## src/rtl/cpu_types_pkg.sv

```systemverilog
// Shared pipeline types: sequencer state encoding and default sizing.
package cpu_types_pkg;

    typedef enum logic [1:0] {
        RUN,
        FLUSH_PEND,
        DRAIN,
        HALTED
    } pipe_seq_state_t;

    localparam int unsigned PIPE_DRAIN_CYCLES_DEF = 4;
    localparam int unsigned PIPE_CNT_W_DEF        = 16;

endpackage

```

## src/rtl/pipeline_ctrl_sequencer.sv

```systemverilog
// Per-core pipeline latch-enable/flush sequencer with redirect discard and halt drain.
// Optional perf counters are built only when PIPE_PERF_CNT_EN is defined.
module pipeline_ctrl_sequencer
    import cpu_types_pkg::*;
#(
    parameter int unsigned DRAIN_CYCLES = PIPE_DRAIN_CYCLES_DEF,
    parameter int unsigned CNT_W        = PIPE_CNT_W_DEF
) (
    input  logic             CLK,
    input  logic             nRST,
    input  logic             freeze,
    input  logic             threeInstrFlush,
    input  logic             ihit,
    input  logic             dmem_req,
    input  logic             dhit,
    input  logic             halt_in,
    output logic             pc_en,
    output logic             fd_en,
    output logic             dx_en,
    output logic             xm_en,
    output logic             mw_en,
    output logic             fd_flush,
    output logic             dx_flush,
    output logic             xm_flush,
    output logic             halt_out,
    output logic [CNT_W-1:0] stall_cnt,
    output logic [CNT_W-1:0] flush_cnt
);

    pipe_seq_state_t  state, nextState;
    logic [CNT_W-1:0] drainCnt, nextDrain;

    always_comb begin
        nextState = state;
        nextDrain = drainCnt;
        pc_en     = 1'b0;
        fd_en     = 1'b0;
        dx_en     = 1'b0;
        xm_en     = 1'b0;
        mw_en     = 1'b0;
        fd_flush  = 1'b0;
        dx_flush  = 1'b0;
        xm_flush  = 1'b0;
        case (state)
            RUN, FLUSH_PEND: begin
                if (halt_in) begin
                    mw_en     = 1'b1;
                    nextState = DRAIN;
                    nextDrain = CNT_W'(DRAIN_CYCLES - 1);
                end else if (dmem_req && !dhit) begin
                    // full freeze; upstream holds redirect/freeze so nothing is latched here
                end else if (threeInstrFlush) begin
                    {pc_en, fd_en, dx_en, xm_en, mw_en} = '1;
                    {fd_flush, dx_flush, xm_flush}      = '1;
                    if (state == FLUSH_PEND || !ihit) nextState = FLUSH_PEND;
                end else if (freeze || !ihit) begin
                    dx_en    = 1'b1;
                    dx_flush = 1'b1;
                    xm_en    = 1'b1;
                    mw_en    = 1'b1;
                end else if (state == FLUSH_PEND) begin
                    // stale fetch arrives: bubble it and keep PC on the redirect target
                    {fd_en, dx_en, xm_en, mw_en} = '1;
                    fd_flush  = 1'b1;
                    nextState = RUN;
                end else begin
                    {pc_en, fd_en, dx_en, xm_en, mw_en} = '1;
                end
            end
            DRAIN: begin
                {fd_en, dx_en, xm_en, mw_en}   = '1;
                {fd_flush, dx_flush, xm_flush} = '1;
                if (drainCnt == '0) nextState = HALTED;
                else                nextDrain = drainCnt - CNT_W'(1);
            end
            default: ;
        endcase
        if (!nRST) begin
            {pc_en, fd_en, dx_en, xm_en, mw_en} = '0;
            {fd_flush, dx_flush, xm_flush}      = '0;
        end
    end

    always_ff @(posedge CLK) begin
        if (!nRST) begin
            state    <= RUN;
            drainCnt <= '0;
            halt_out <= 1'b0;
        end else begin
            state    <= nextState;
            drainCnt <= nextDrain;
            halt_out <= (nextState == HALTED);
        end
    end

`ifdef PIPE_PERF_CNT_EN
    logic             runLike;
    logic [CNT_W-1:0] stallCnt, flushCnt;

    // in RUN/FLUSH_PEND only an accepted redirect drives xm_flush
    assign runLike = (state == RUN) || (state == FLUSH_PEND);

    always_ff @(posedge CLK) begin
        if (!nRST) begin
            stallCnt <= '0;
            flushCnt <= '0;
        end else begin
            if (runLike && !pc_en && stallCnt != '1) stallCnt <= stallCnt + CNT_W'(1);
            if (runLike && xm_flush && flushCnt != '1) flushCnt <= flushCnt + CNT_W'(1);
        end
    end

    assign stall_cnt = stallCnt;
    assign flush_cnt = flushCnt;
`else
    assign stall_cnt = '0;
    assign flush_cnt = '0;
`endif

endmodule

```

## config.mk

```make
export PLATFORM = asap7
export DESIGN_NAME = pipeline_ctrl_sequencer
export DESIGN_NICKNAME = d
export VERILOG_FILES = /design/src/rtl/cpu_types_pkg.sv /design/src/rtl/pipeline_ctrl_sequencer.sv
export SDC_FILE = /design/constraint.sdc
export NUM_CORES = 1
export LEC_CHECK = 0
export BUFFER_PORTS_ARGS = -buffer_cell BUFx2_ASAP7_75t_R
export CORE_UTILIZATION = 56
export CORNER = BC
export DETAILED_ROUTE_END_ITERATION = 8
export GPL_TIMING_DRIVEN = 1
export PLACE_DENSITY = 0.87
export SLEW_MARGIN = 5
export SYNTH_ARGS = -nofsm -noshare
export SYNTH_HDL_FRONTEND = slang
export SYNTH_SLANG_ARGS = --single-unit
```

## constraint.sdc

```tcl
# times in ps, capacitances in fF
create_clock -name CLK -period 416 [get_ports CLK]
set_input_delay 62.4 -clock CLK [delete_from_list [all_inputs] [get_ports CLK]]
set_output_delay 62.4 -clock CLK [all_outputs]
set_load 2 [all_outputs]
```

==> metrics.cfg, run 1 <==
[status]
outcome = finished clean

[logic_synthesis]
avgSynthCellArea_um2 = 0.1091
synthCells = 181
ys_dominant_reg_cell = DFFHQNx1
synth_top_area_share_pct = 28.06
yosysTopAreaCell = DFFHQNx1
synth_top_cells_by_count = 35 x BUFx2, 24 x OA21x2, 20 x INVx1
synth_seq_cells = 19
yosysWarnings = 1
netlist_area_um2 = 19.74
synth.distinct_cells = 30
synth_area_leaders = DFFHQNx1 28%, BUFx2 13%, OA21x2 12%
yosysMostFrequentCell = BUFx2
synth_seq_area_share_pct = 28.06
synthArstFlopShare_pct = 0

[floorplanning]
die_y_um = 7.937
core_um2 = 33.37
ios = 49
start_util_pct = 59.15
row_count = 21
die_w_um = 7.937
dieArea_um2 = 63.00

[clock_tree]
cts_max_level = 1
cts_sinks = 19
clk_pin_slew_ps = 22
cts_hold_buf = 0
cts_setup_buffers = 0
cts_buffer_depth = 2
cts_resized = 0
cts_inserted_buffers = 3
clk_latency_ps = 33
cts_tree = built
clockRootBuffer = BUFx2

[setup_path]
cpPeakStageDelay_ps = 58
path_buf_inv = 2
worstSetupPathType = reg -> out
cp_slowest_cell = DFFHQNx1
crit_arrival_ps = 238
cp_cell_sequence = INVx1, AND3x1, OR2x2, OA21x2, BUFx2
worstPathMaxFanout = 17
critical-path-top-delay-family = simple AND/OR/NAND/NOR gates
cp.required_ps = 354
cp-start-kind = flop
cp-end-kind = output pin

[routing]
ant_nets = 0
drc = 0
drtIter0Drc = 26
dr.pass1.iters = 2
wirelength_um = 313
wl_per_cell_um = 1.343
vias = 1380
avgViaCountPerCell = 5.923

[power_and_ir_drop]
vdd_drop_max_mv = 7.156
power_w = 0.0002456
leakagePower_nw = 11.88
p_per_area_mw_per_mm2 = 11960

[global_routing]
grt_pass1_vias = 1322
grt.total_usage_pct = 6.424
grt_max_degree = 18
grt_pass1_wl_um = 516
grt.overflow.total = 0

[worst_hold_path]
hold_path.class = in -> reg

[timing]
tightest_slew_ps = 84.22
min_period_ps = 300.5
slew_viol_final = 0
rsz0062_at_grt = false
max-slew-margin-rel_pct = 73.68
max_freq_ghz = 3.328
setup_viol_count_final = 0
hold_viol = 0
fin_worst_skew_ps = 2.742
setup_tns_ps = 0
post-route-period-util_pct = 72.22

[final_layout]
drive_gt1_share_pct = 31.94
final_nets = 200
nFillCells = 185
diodes = 0
areaGrowthSynthToFinish_pct = 4.064

[placement]
hpwl_um = 252.5
port_buffers = 16
finalWeightedCongestion = 0.4835

[run]
maxCapViolCount = 0

-- layout make-up --
| type | count | area, µm² | area share [%] |
|---|---|---|---|
| Tie cell | 32 | 1.400 | 6.813 |
| Clock buffer | 4 | 0.2916 | 1.419 |
| Timing Repair Buffer | 16 | 1.166 | 5.678 |
| Tap cell | 42 | 1.225 | 5.962 |
| Inverter | 20 | 0.8748 | 4.258 |
| Sequential cell | 19 | 5.540 | 26.97 |
| Multi-Input combinational cell | 100 | 10.05 | 48.90 |
-- sequential cells by signal (all words and copies together) (netlist names) --
name	cells
drainCnt	16
state	2
halt_out	1
-- path summary, 6_finish.rpt --
path                                                  end  depth (start not counted)                 startpoint  slack (ps)
worst max register to register  drainCnt[15]$_SDFFE_PN0P_                          5   drainCnt[2]$_SDFFE_PN0P_         191
worst min-delay path                  state[1]$_SDFF_PN0_                          2                    halt_in          45
worst min register to register  drainCnt[12]$_SDFFE_PN0P_                          2  drainCnt[12]$_SDFFE_PN0P_          48
worst max-delay path                             xm_flush                          5        state[1]$_SDFF_PN0_         116
-- placed cells by master (no fill, tap or decap) --
master    synthesis  final
AND2x2            8      8
AND3x1            7      7
AND4x1            6      6
AND4x2            3      3
AND5x1            1      1
AO21x1           14     14
AO21x2            1      1
AO32x1            3      3
AO32x2            1      1
AOI211x1          1      1
AOI21x1           1      1
BUFx2            35     20
DFFHQNx1         19     19
INVx1            20     20
NAND2x1          10     10
NAND3x1           1      1
NOR2x1            2      2
OA211x2           1      1
OA21x2           24     24
OA22x2            1      1
OAI21x1           8      8
OR2x2             1      1
OR3x1             4      4
OR4x1             1      1
TIELOx1           1     32
XOR2x2            1      1
-- through the flow --
| stage | cells | utilization [%] | instance area (µm²) | hold slack (ps) | setup slack (ps) |
|---|---|---|---|---|---|
| 2_1_floorplan | 212 | - | 21.10 | 44.60 | 202.2 |
| 3_3_place_gp | 229 | 60.68 | 20.25 | 46.26 | 159.4 |
| 3_5_place_dp | 229 | 60.68 | 20.25 | 47.62 | 156.0 |
| 4_1_cts | 233 | 61.56 | 20.54 | 43.38 | 115.3 |
| 5_1_grt | 233 | 61.56 | 20.54 | 42.19 | 105.8 |
| 6_report | 233 | 61.56 | 20.54 | 44.79 | 115.6 |
-- cell families (layout without fill, tap and decap cells) --
logic type / Yosys count / in the layout / synth area share, %
xor+xnor: 1 / 1 / 0.8124
simple gates: 44 / 44 / 20.97
other cells: 1 / 32 / 0.2216
compound gates: 55 / 55 / 29.10
buf+inv: 61 / 40 / 20.83
flops: 19 / 19 / 28.06
-- metal layers --
| layer | up-vias | wire length [µm] | track usage (%) |
|---|---|---|---|
| M6 | 0 | 0 | 0 |
| M7 | - | 0 | 0 |
| M5 | 0 | 21 | 3.571 |
| M4 | 28 | 36 | 4.201 |
| M2 | 712 | 111 | 12.79 |
| M1 | 569 | - | - |
| M3 | 71 | 144 | 11.42 |
-- power breakdown --
group	total, W	internal, W	switching, W	leakage, nW
clock	0.0000333	0.0000129	0.0000204	0.174
sequential	0.0000997	0.0000857	0.0000140	3.09
combinational	0.000113	0.0000534	0.0000592	8.61
Power figures use the tool's default switching activity.
==> run 2: changes to the inputs <==
--- a/config.mk
+++ b/config.mk
@@ -5,12 +5,13 @@
 export SDC_FILE = /design/constraint.sdc
 export NUM_CORES = 1
 export LEC_CHECK = 0
+export ABC_AREA = 1
 export BUFFER_PORTS_ARGS = -buffer_cell BUFx2_ASAP7_75t_R
-export CORE_UTILIZATION = 56
+export CORE_UTILIZATION = 49
 export CORNER = BC
 export DETAILED_ROUTE_END_ITERATION = 8
 export GPL_TIMING_DRIVEN = 1
-export PLACE_DENSITY = 0.87
+export PLACE_DENSITY = 0.78
 export SLEW_MARGIN = 5
 export SYNTH_ARGS = -nofsm -noshare
 export SYNTH_HDL_FRONTEND = slang
==> constraint.sdc (replaced) <==
# times in ps, capacitances in fF
create_clock -name CLK -period 270 [get_ports CLK]
set_input_delay 40.5 -clock CLK [delete_from_list [all_inputs] [get_ports CLK]]
set_output_delay 40.5 -clock CLK [all_outputs]
set_load 2 [all_outputs]
==> metrics.cfg, run 2 <==
[power_and_ir_drop]
clock_power_share_pct = 15.6
power_frac_seq_pct = 38.6
netSwitchingFraction_pct = 43.35
power_frac_comb_pct = 45.8
switchingPower_w = 0.0001526
leakagePower_nw = 14.14
p_int_w = 0.0001994
p_per_area_mw_per_mm2 = 13710
vdd_drop_max_mv = 3.320

[timing]
post-route-period-util_pct = 94.69
rsz0062_at_grt = false
max_freq_ghz = 3.911
whs_ps = 23.52
setup_tns_ps = 0
hold_viol = 0
slew_viol_final = 0
fin_worst_skew_ps = 2.270
max-slew-margin-rel_pct = 70.99
setup_viol_count_final = 0
min_period_ps = 255.7
tightest_slew_ps = 92.83

[final_layout]
layout_commonest_cell = AOI21x1
largest_reg_flops = 16
diodes = 0
layout_common_cells = 34 x AOI21x1, 32 x TIELOx1, 31 x NAND2x1
nFillCells = 300
post-route-util_pct = 54.60
areaGrowthSynthToFinish_pct = 5.765
final_cells = 284
drive_gt1_share_pct = 20.94
reg_top3 = drainCnt (16), state (2), halt_out (1)
final_nets = 243
max_flop_register = drainCnt

[logic_synthesis]
synth_top_area_share_pct = 22.82
netlist_area_um2 = 24.28
yosysWarnings = 1
ys_dominant_reg_cell = DFFHQNx1
synth_top_cells_by_count = 34 x AOI21x1, 33 x BUFx2, 31 x NAND2x1
yosysTopAreaCell = DFFHQNx1
synth_seq_area_share_pct = 22.82
synth.distinct_cells = 26
synth_seq_cells = 19
synthArstFlopShare_pct = 0
synth_area_leaders = DFFHQNx1 23%, AOI21x1 16%, NAND2x1 11%
synthCells = 219
yosysMostFrequentCell = AOI21x1
avgSynthCellArea_um2 = 0.1108

[setup_path]
crit_arrival_ps = 215
cp-end-kind = output pin
worstSetupPathType = reg -> out
cp_slowest_cell = DFFHQNx1
cp.required_ps = 230
worstPathMaxFanout = 6
path_buf_inv = 3
critical-path-top-delay-family = simple AND/OR/NAND/NOR gates
cp_cell_sequence = INVx2, AND3x1, INVx8, NAND2x1, AND2x2, AO21x1, BUFx2
cp-start-kind = flop
cpPeakStageDelay_ps = 53

[global_routing]
grt.total_usage_pct = 6.433
grt_pass1_vias = 1600
grt.overflow.total = 0
grt_use_m4_pct = 2.500
use_m3_pct = 12.60
gr-max-usage-layer = M2
grt_pass1_wl_um = 664
use_m2_pct = 13.40
grt_max_degree = 12

[clock_tree]
cts_sinks = 19
clk_latency_ps = 34
cts_resized = 0
cts_hold_buf = 0
clockRootBuffer = BUFx2
cts_setup_buffers = 0
cts_inserted_buffers = 3
cts_tree = built
cts_max_level = 1
clk_pin_slew_ps = 26
cts_buffer_depth = 2

[placement]
placed_cells = 280
hpwl_um = 335.1
port_buffers = 16
finalWeightedCongestion = 0.5235

[floorplanning]
row_count = 25
start_util_pct = 51.63
core_um2 = 47.02
dieArea_um2 = 81.69
die_y_um = 9.038
die_w_um = 9.038
ios = 49

[routing]
avgViaCountPerCell = 5.525
drtIter0Drc = 13
ant_nets = 0
wl_per_cell_um = 1.415
vias = 1569
drc = 0
wirelength_um = 402
dr.pass1.iters = 2

[status]
outcome = finished clean

[worst_hold_path]
hold_path.class = in -> reg

[run]
maxCapViolCount = 0

[run 2: layout make-up]
| cell class | instances | area (µm²) | area share [%] |
|---|---|---|---|
| Multi-Input combinational cell | 131 | 14.20 | 55.31 |
| Sequential cell | 19 | 5.540 | 21.58 |
| Tap cell | 50 | 1.458 | 5.679 |
| Clock buffer | 4 | 0.2916 | 1.136 |
| Timing Repair Buffer | 18 | 1.341 | 5.224 |
| Inverter | 30 | 1.443 | 5.622 |
| Tie cell | 32 | 1.400 | 5.451 |
[run 2: cells by family after synthesis]
logic type | share of synthesized area [%]
and+or+nand+nor | 28.77
xor gates and xnor gates | 2.643
DFF | 22.82
AOI/OAI and AO/OA | 27.09
buffers and inverters | 18.50
other | 0.1802
[run 2: stage by stage]
step | setup WS [ps] | total power, W | area, µm²
4_1_cts | 13.67 | 0.0003526 | 25.68
3_5_place_dp | 45.42 | 0.0003009 | 25.38
3_3_place_gp | 45.76 | 0.0003001 | 25.38
6_report | 14.33 | 0.0003520 | 25.68
2_1_floorplan | 63.19 | 0.0002963 | 25.63
5_1_grt | 6.565 | 0.0003630 | 25.68
[run 2: power by group through the flow]
stage	Clock, W	Combinational (W)	Sequential, W
2_1_floorplan	0	0.000159	0.000137
3_5_place_dp	0	0.000161	0.000140
5_1_grt	0.0000576	0.000169	0.000137
4_1_cts	0.0000554	0.000161	0.000136
6_report	0.0000551	0.000161	0.000136
3_3_place_gp	0	0.000160	0.000140
[run 2: path summary, 6_finish.rpt]
path	start	endpoint	slack [ps]	cells past startpoint
worst max register to register	drainCnt[0]$_SDFFE_PN0P_	drainCnt[6]$_SDFFE_PN0P_	49	7
worst min-delay path	nRST	drainCnt[0]$_SDFFE_PN0P_	24	3
worst max-delay path	state[1]$_SDFF_PN0_	dx_flush	14	7
worst min register to register	drainCnt[0]$_SDFFE_PN0P_	drainCnt[0]$_SDFFE_PN0P_	49	1
[run 2: routing by layer]
layer | vias to the layer above | routed length, µm
M5 | 0 | 24
M1 | 656 | -
M7 | - | 0
M2 | 811 | 157
M3 | 75 | 187
M4 | 27 | 32
M6 | 0 | 0
[run 2: worst register-to-register path: stages (launching register included)]
cell and delay (ps):
DFFHQNx1 57, NAND2x2 23, NOR2x2 18, NAND2x2 18, NOR3x1 19, OAI21x1 47, AOI21x1 18, AOI21x1 12
==> run 3: changes to the inputs <==
--- a/config.mk
+++ b/config.mk
@@ -6,7 +6,7 @@
 export NUM_CORES = 1
 export LEC_CHECK = 0
 export ABC_AREA = 1
-export BUFFER_PORTS_ARGS = -buffer_cell BUFx2_ASAP7_75t_R
+export BUFFER_PORTS_ARGS = -buffer_cell BUFx3_ASAP7_75t_R
 export CORE_UTILIZATION = 49
 export CORNER = BC
 export DETAILED_ROUTE_END_ITERATION = 8
==> metrics.cfg, run 3 (same netlist as run 2, synthesis figures left out) <==
[status]
outcome = finished clean

[clock_tree]
cts_tree = built
cts_buffer_depth = 2
cts_resized = 0
cts_setup_buffers = 0
clockRootBuffer = BUFx2
cts_max_level = 1
cts_hold_buf = 0
clk_pin_slew_ps = 26
cts_inserted_buffers = 3
cts_sinks = 19
clk_latency_ps = 35

[timing]
min_period_ps = 257.4
fin_worst_skew_ps = 2.523
post-route-period-util_pct = 95.35
max-slew-margin-rel_pct = 70.65
slew_viol_final = 0
rsz0062_at_grt = false
setup_viol_count_final = 0
max_freq_ghz = 3.884
hold_viol = 0
setup_tns_ps = 0
tightest_slew_ps = 93.94

[final_layout]
largest_reg_flops = 16
final_nets = 243
layout_commonest_cell = AOI21x1
nFillCells = 278
drive_gt1_share_pct = 20.94
max_flop_register = drainCnt
areaGrowthSynthToFinish_pct = 6.726
reg_top3 = drainCnt (16), state (2), halt_out (1)
diodes = 0
layout_common_cells = 34 x AOI21x1, 32 x TIELOx1, 31 x NAND2x1
post-route-util_pct = 55.10

[routing]
drc = 0
vias = 1616
wl_m3_um = 179
wl_m4_um = 41
wirelength_um = 395
ant_nets = 0
drtIter0Drc = 31
avgViaCountPerCell = 5.690
dr.pass1.iters = 2
wl_per_cell_um = 1.391
wl_m2_um = 148

[power_and_ir_drop]
power_frac_comb_pct = 46.2
p_per_area_mw_per_mm2 = 13680
leakagePower_nw = 14.52
switchingPower_w = 0.0001527
p_int_w = 0.0002018
vdd_drop_max_mv = 2.351
netSwitchingFraction_pct = 43.07
clock_power_share_pct = 15.6
power_frac_seq_pct = 38.2

[setup_path]
crit_arrival_ps = 217
cp-end-kind = output pin
cp.required_ps = 230
r2r_setup_slack_ps = 47
worstSetupPathType = reg -> out
worstPathMaxFanout = 6
cp-start-kind = flop

[run]
maxCapViolCount = 0

[global_routing]
grt_pass1_vias = 1564
grt.total_usage_pct = 6.461
grt.overflow.total = 0
grt_pass1_wl_um = 656
grt_max_degree = 12

[worst_hold_path]
hold_path.class = in -> reg

[floorplanning]
start_util_pct = 51.63
core_um2 = 47.02
dieArea_um2 = 81.69
ios = 49
row_count = 25
die_y_um = 9.038
die_w_um = 9.038

[placement]
finalWeightedCongestion = 0.5174
port_buffers = 16
hpwl_um = 331.7

run 3: cell types whose count changed in the layout (fill, tap and decap cells not counted):
cell	change
BUFx3	+16
BUFx2	-16
run 3: final cells by class:
type | count | area [µm²] | share of cell area [%]
clock buffer | 4 | 0.2916 | 1.125
inverter | 30 | 1.443 | 5.571
multi-input combinational | 131 | 14.20 | 54.81
sequential | 19 | 5.540 | 21.38
tap | 50 | 1.458 | 5.627
tie | 32 | 1.400 | 5.402
timing repair buffer | 18 | 1.575 | 6.078
run 3: path summary, 6_finish.rpt:
| kind | start | end | depth (start not counted) |
|---|---|---|---|
| max | state[1]$_SDFF_PN0_ | dx_flush | 7 |
| min reg2reg | drainCnt[0]$_SDFFE_PN0P_ | drainCnt[0]$_SDFFE_PN0P_ | 1 |
| max reg2reg | drainCnt[0]$_SDFFE_PN0P_ | drainCnt[6]$_SDFFE_PN0P_ | 7 |
| min | nRST | drainCnt[0]$_SDFFE_PN0P_ | 3 |
run 3: routing by layer:
metal / up-vias / share of wire, % / track usage [%]
M7: - / 0 / 0
M6: 0 / 0 / 0
M5: 0 / 6.3 / 3.108
M4: 31 / 10 / 3.125
M3: 93 / 45 / 12.60
M2: 836 / 37 / 12.80
M1: 656 / - / -
run 3: through the flow:
| stage | instances | power (W) | worst slack [ps] | instance area [µm²] | hold WS, ps |
|---|---|---|---|---|---|
| after global placement | 280 | 0.0003029 | 51.36 | 25.62 | 46.78 |
| after CTS | 284 | 0.0003548 | 13.03 | 25.91 | 18.35 |
| final | 284 | 0.0003545 | 12.56 | 25.91 | 18.72 |
| after floorplan | 250 | 0.0002963 | 63.19 | 25.63 | 45.27 |
| after detailed placement | 280 | 0.0003033 | 48.61 | 25.62 | 47.42 |
| after global routing | 284 | 0.0003663 | 4.602 | 25.91 | 18.15 |
run 3: power by group through the flow:
stage | sequential, W | clock (W) | combinational [W]
detailed placement | 0.000140 | 0 | 0.000163
global placement | 0.000140 | 0 | 0.000163
finish | 0.000135 | 0.0000551 | 0.000164
floorplan | 0.000137 | 0 | 0.000159
global route | 0.000136 | 0.0000583 | 0.000171
CTS | 0.000136 | 0.0000552 | 0.000164
run 3: critical path, stage by stage, from the launching register on:
cell	delay (ps)
DFFHQNx1	53
INVx2	21
AND3x1	37
INVx8	10
NAND2x1	16
AND2x2	18
AO21x1	12
BUFx3	14
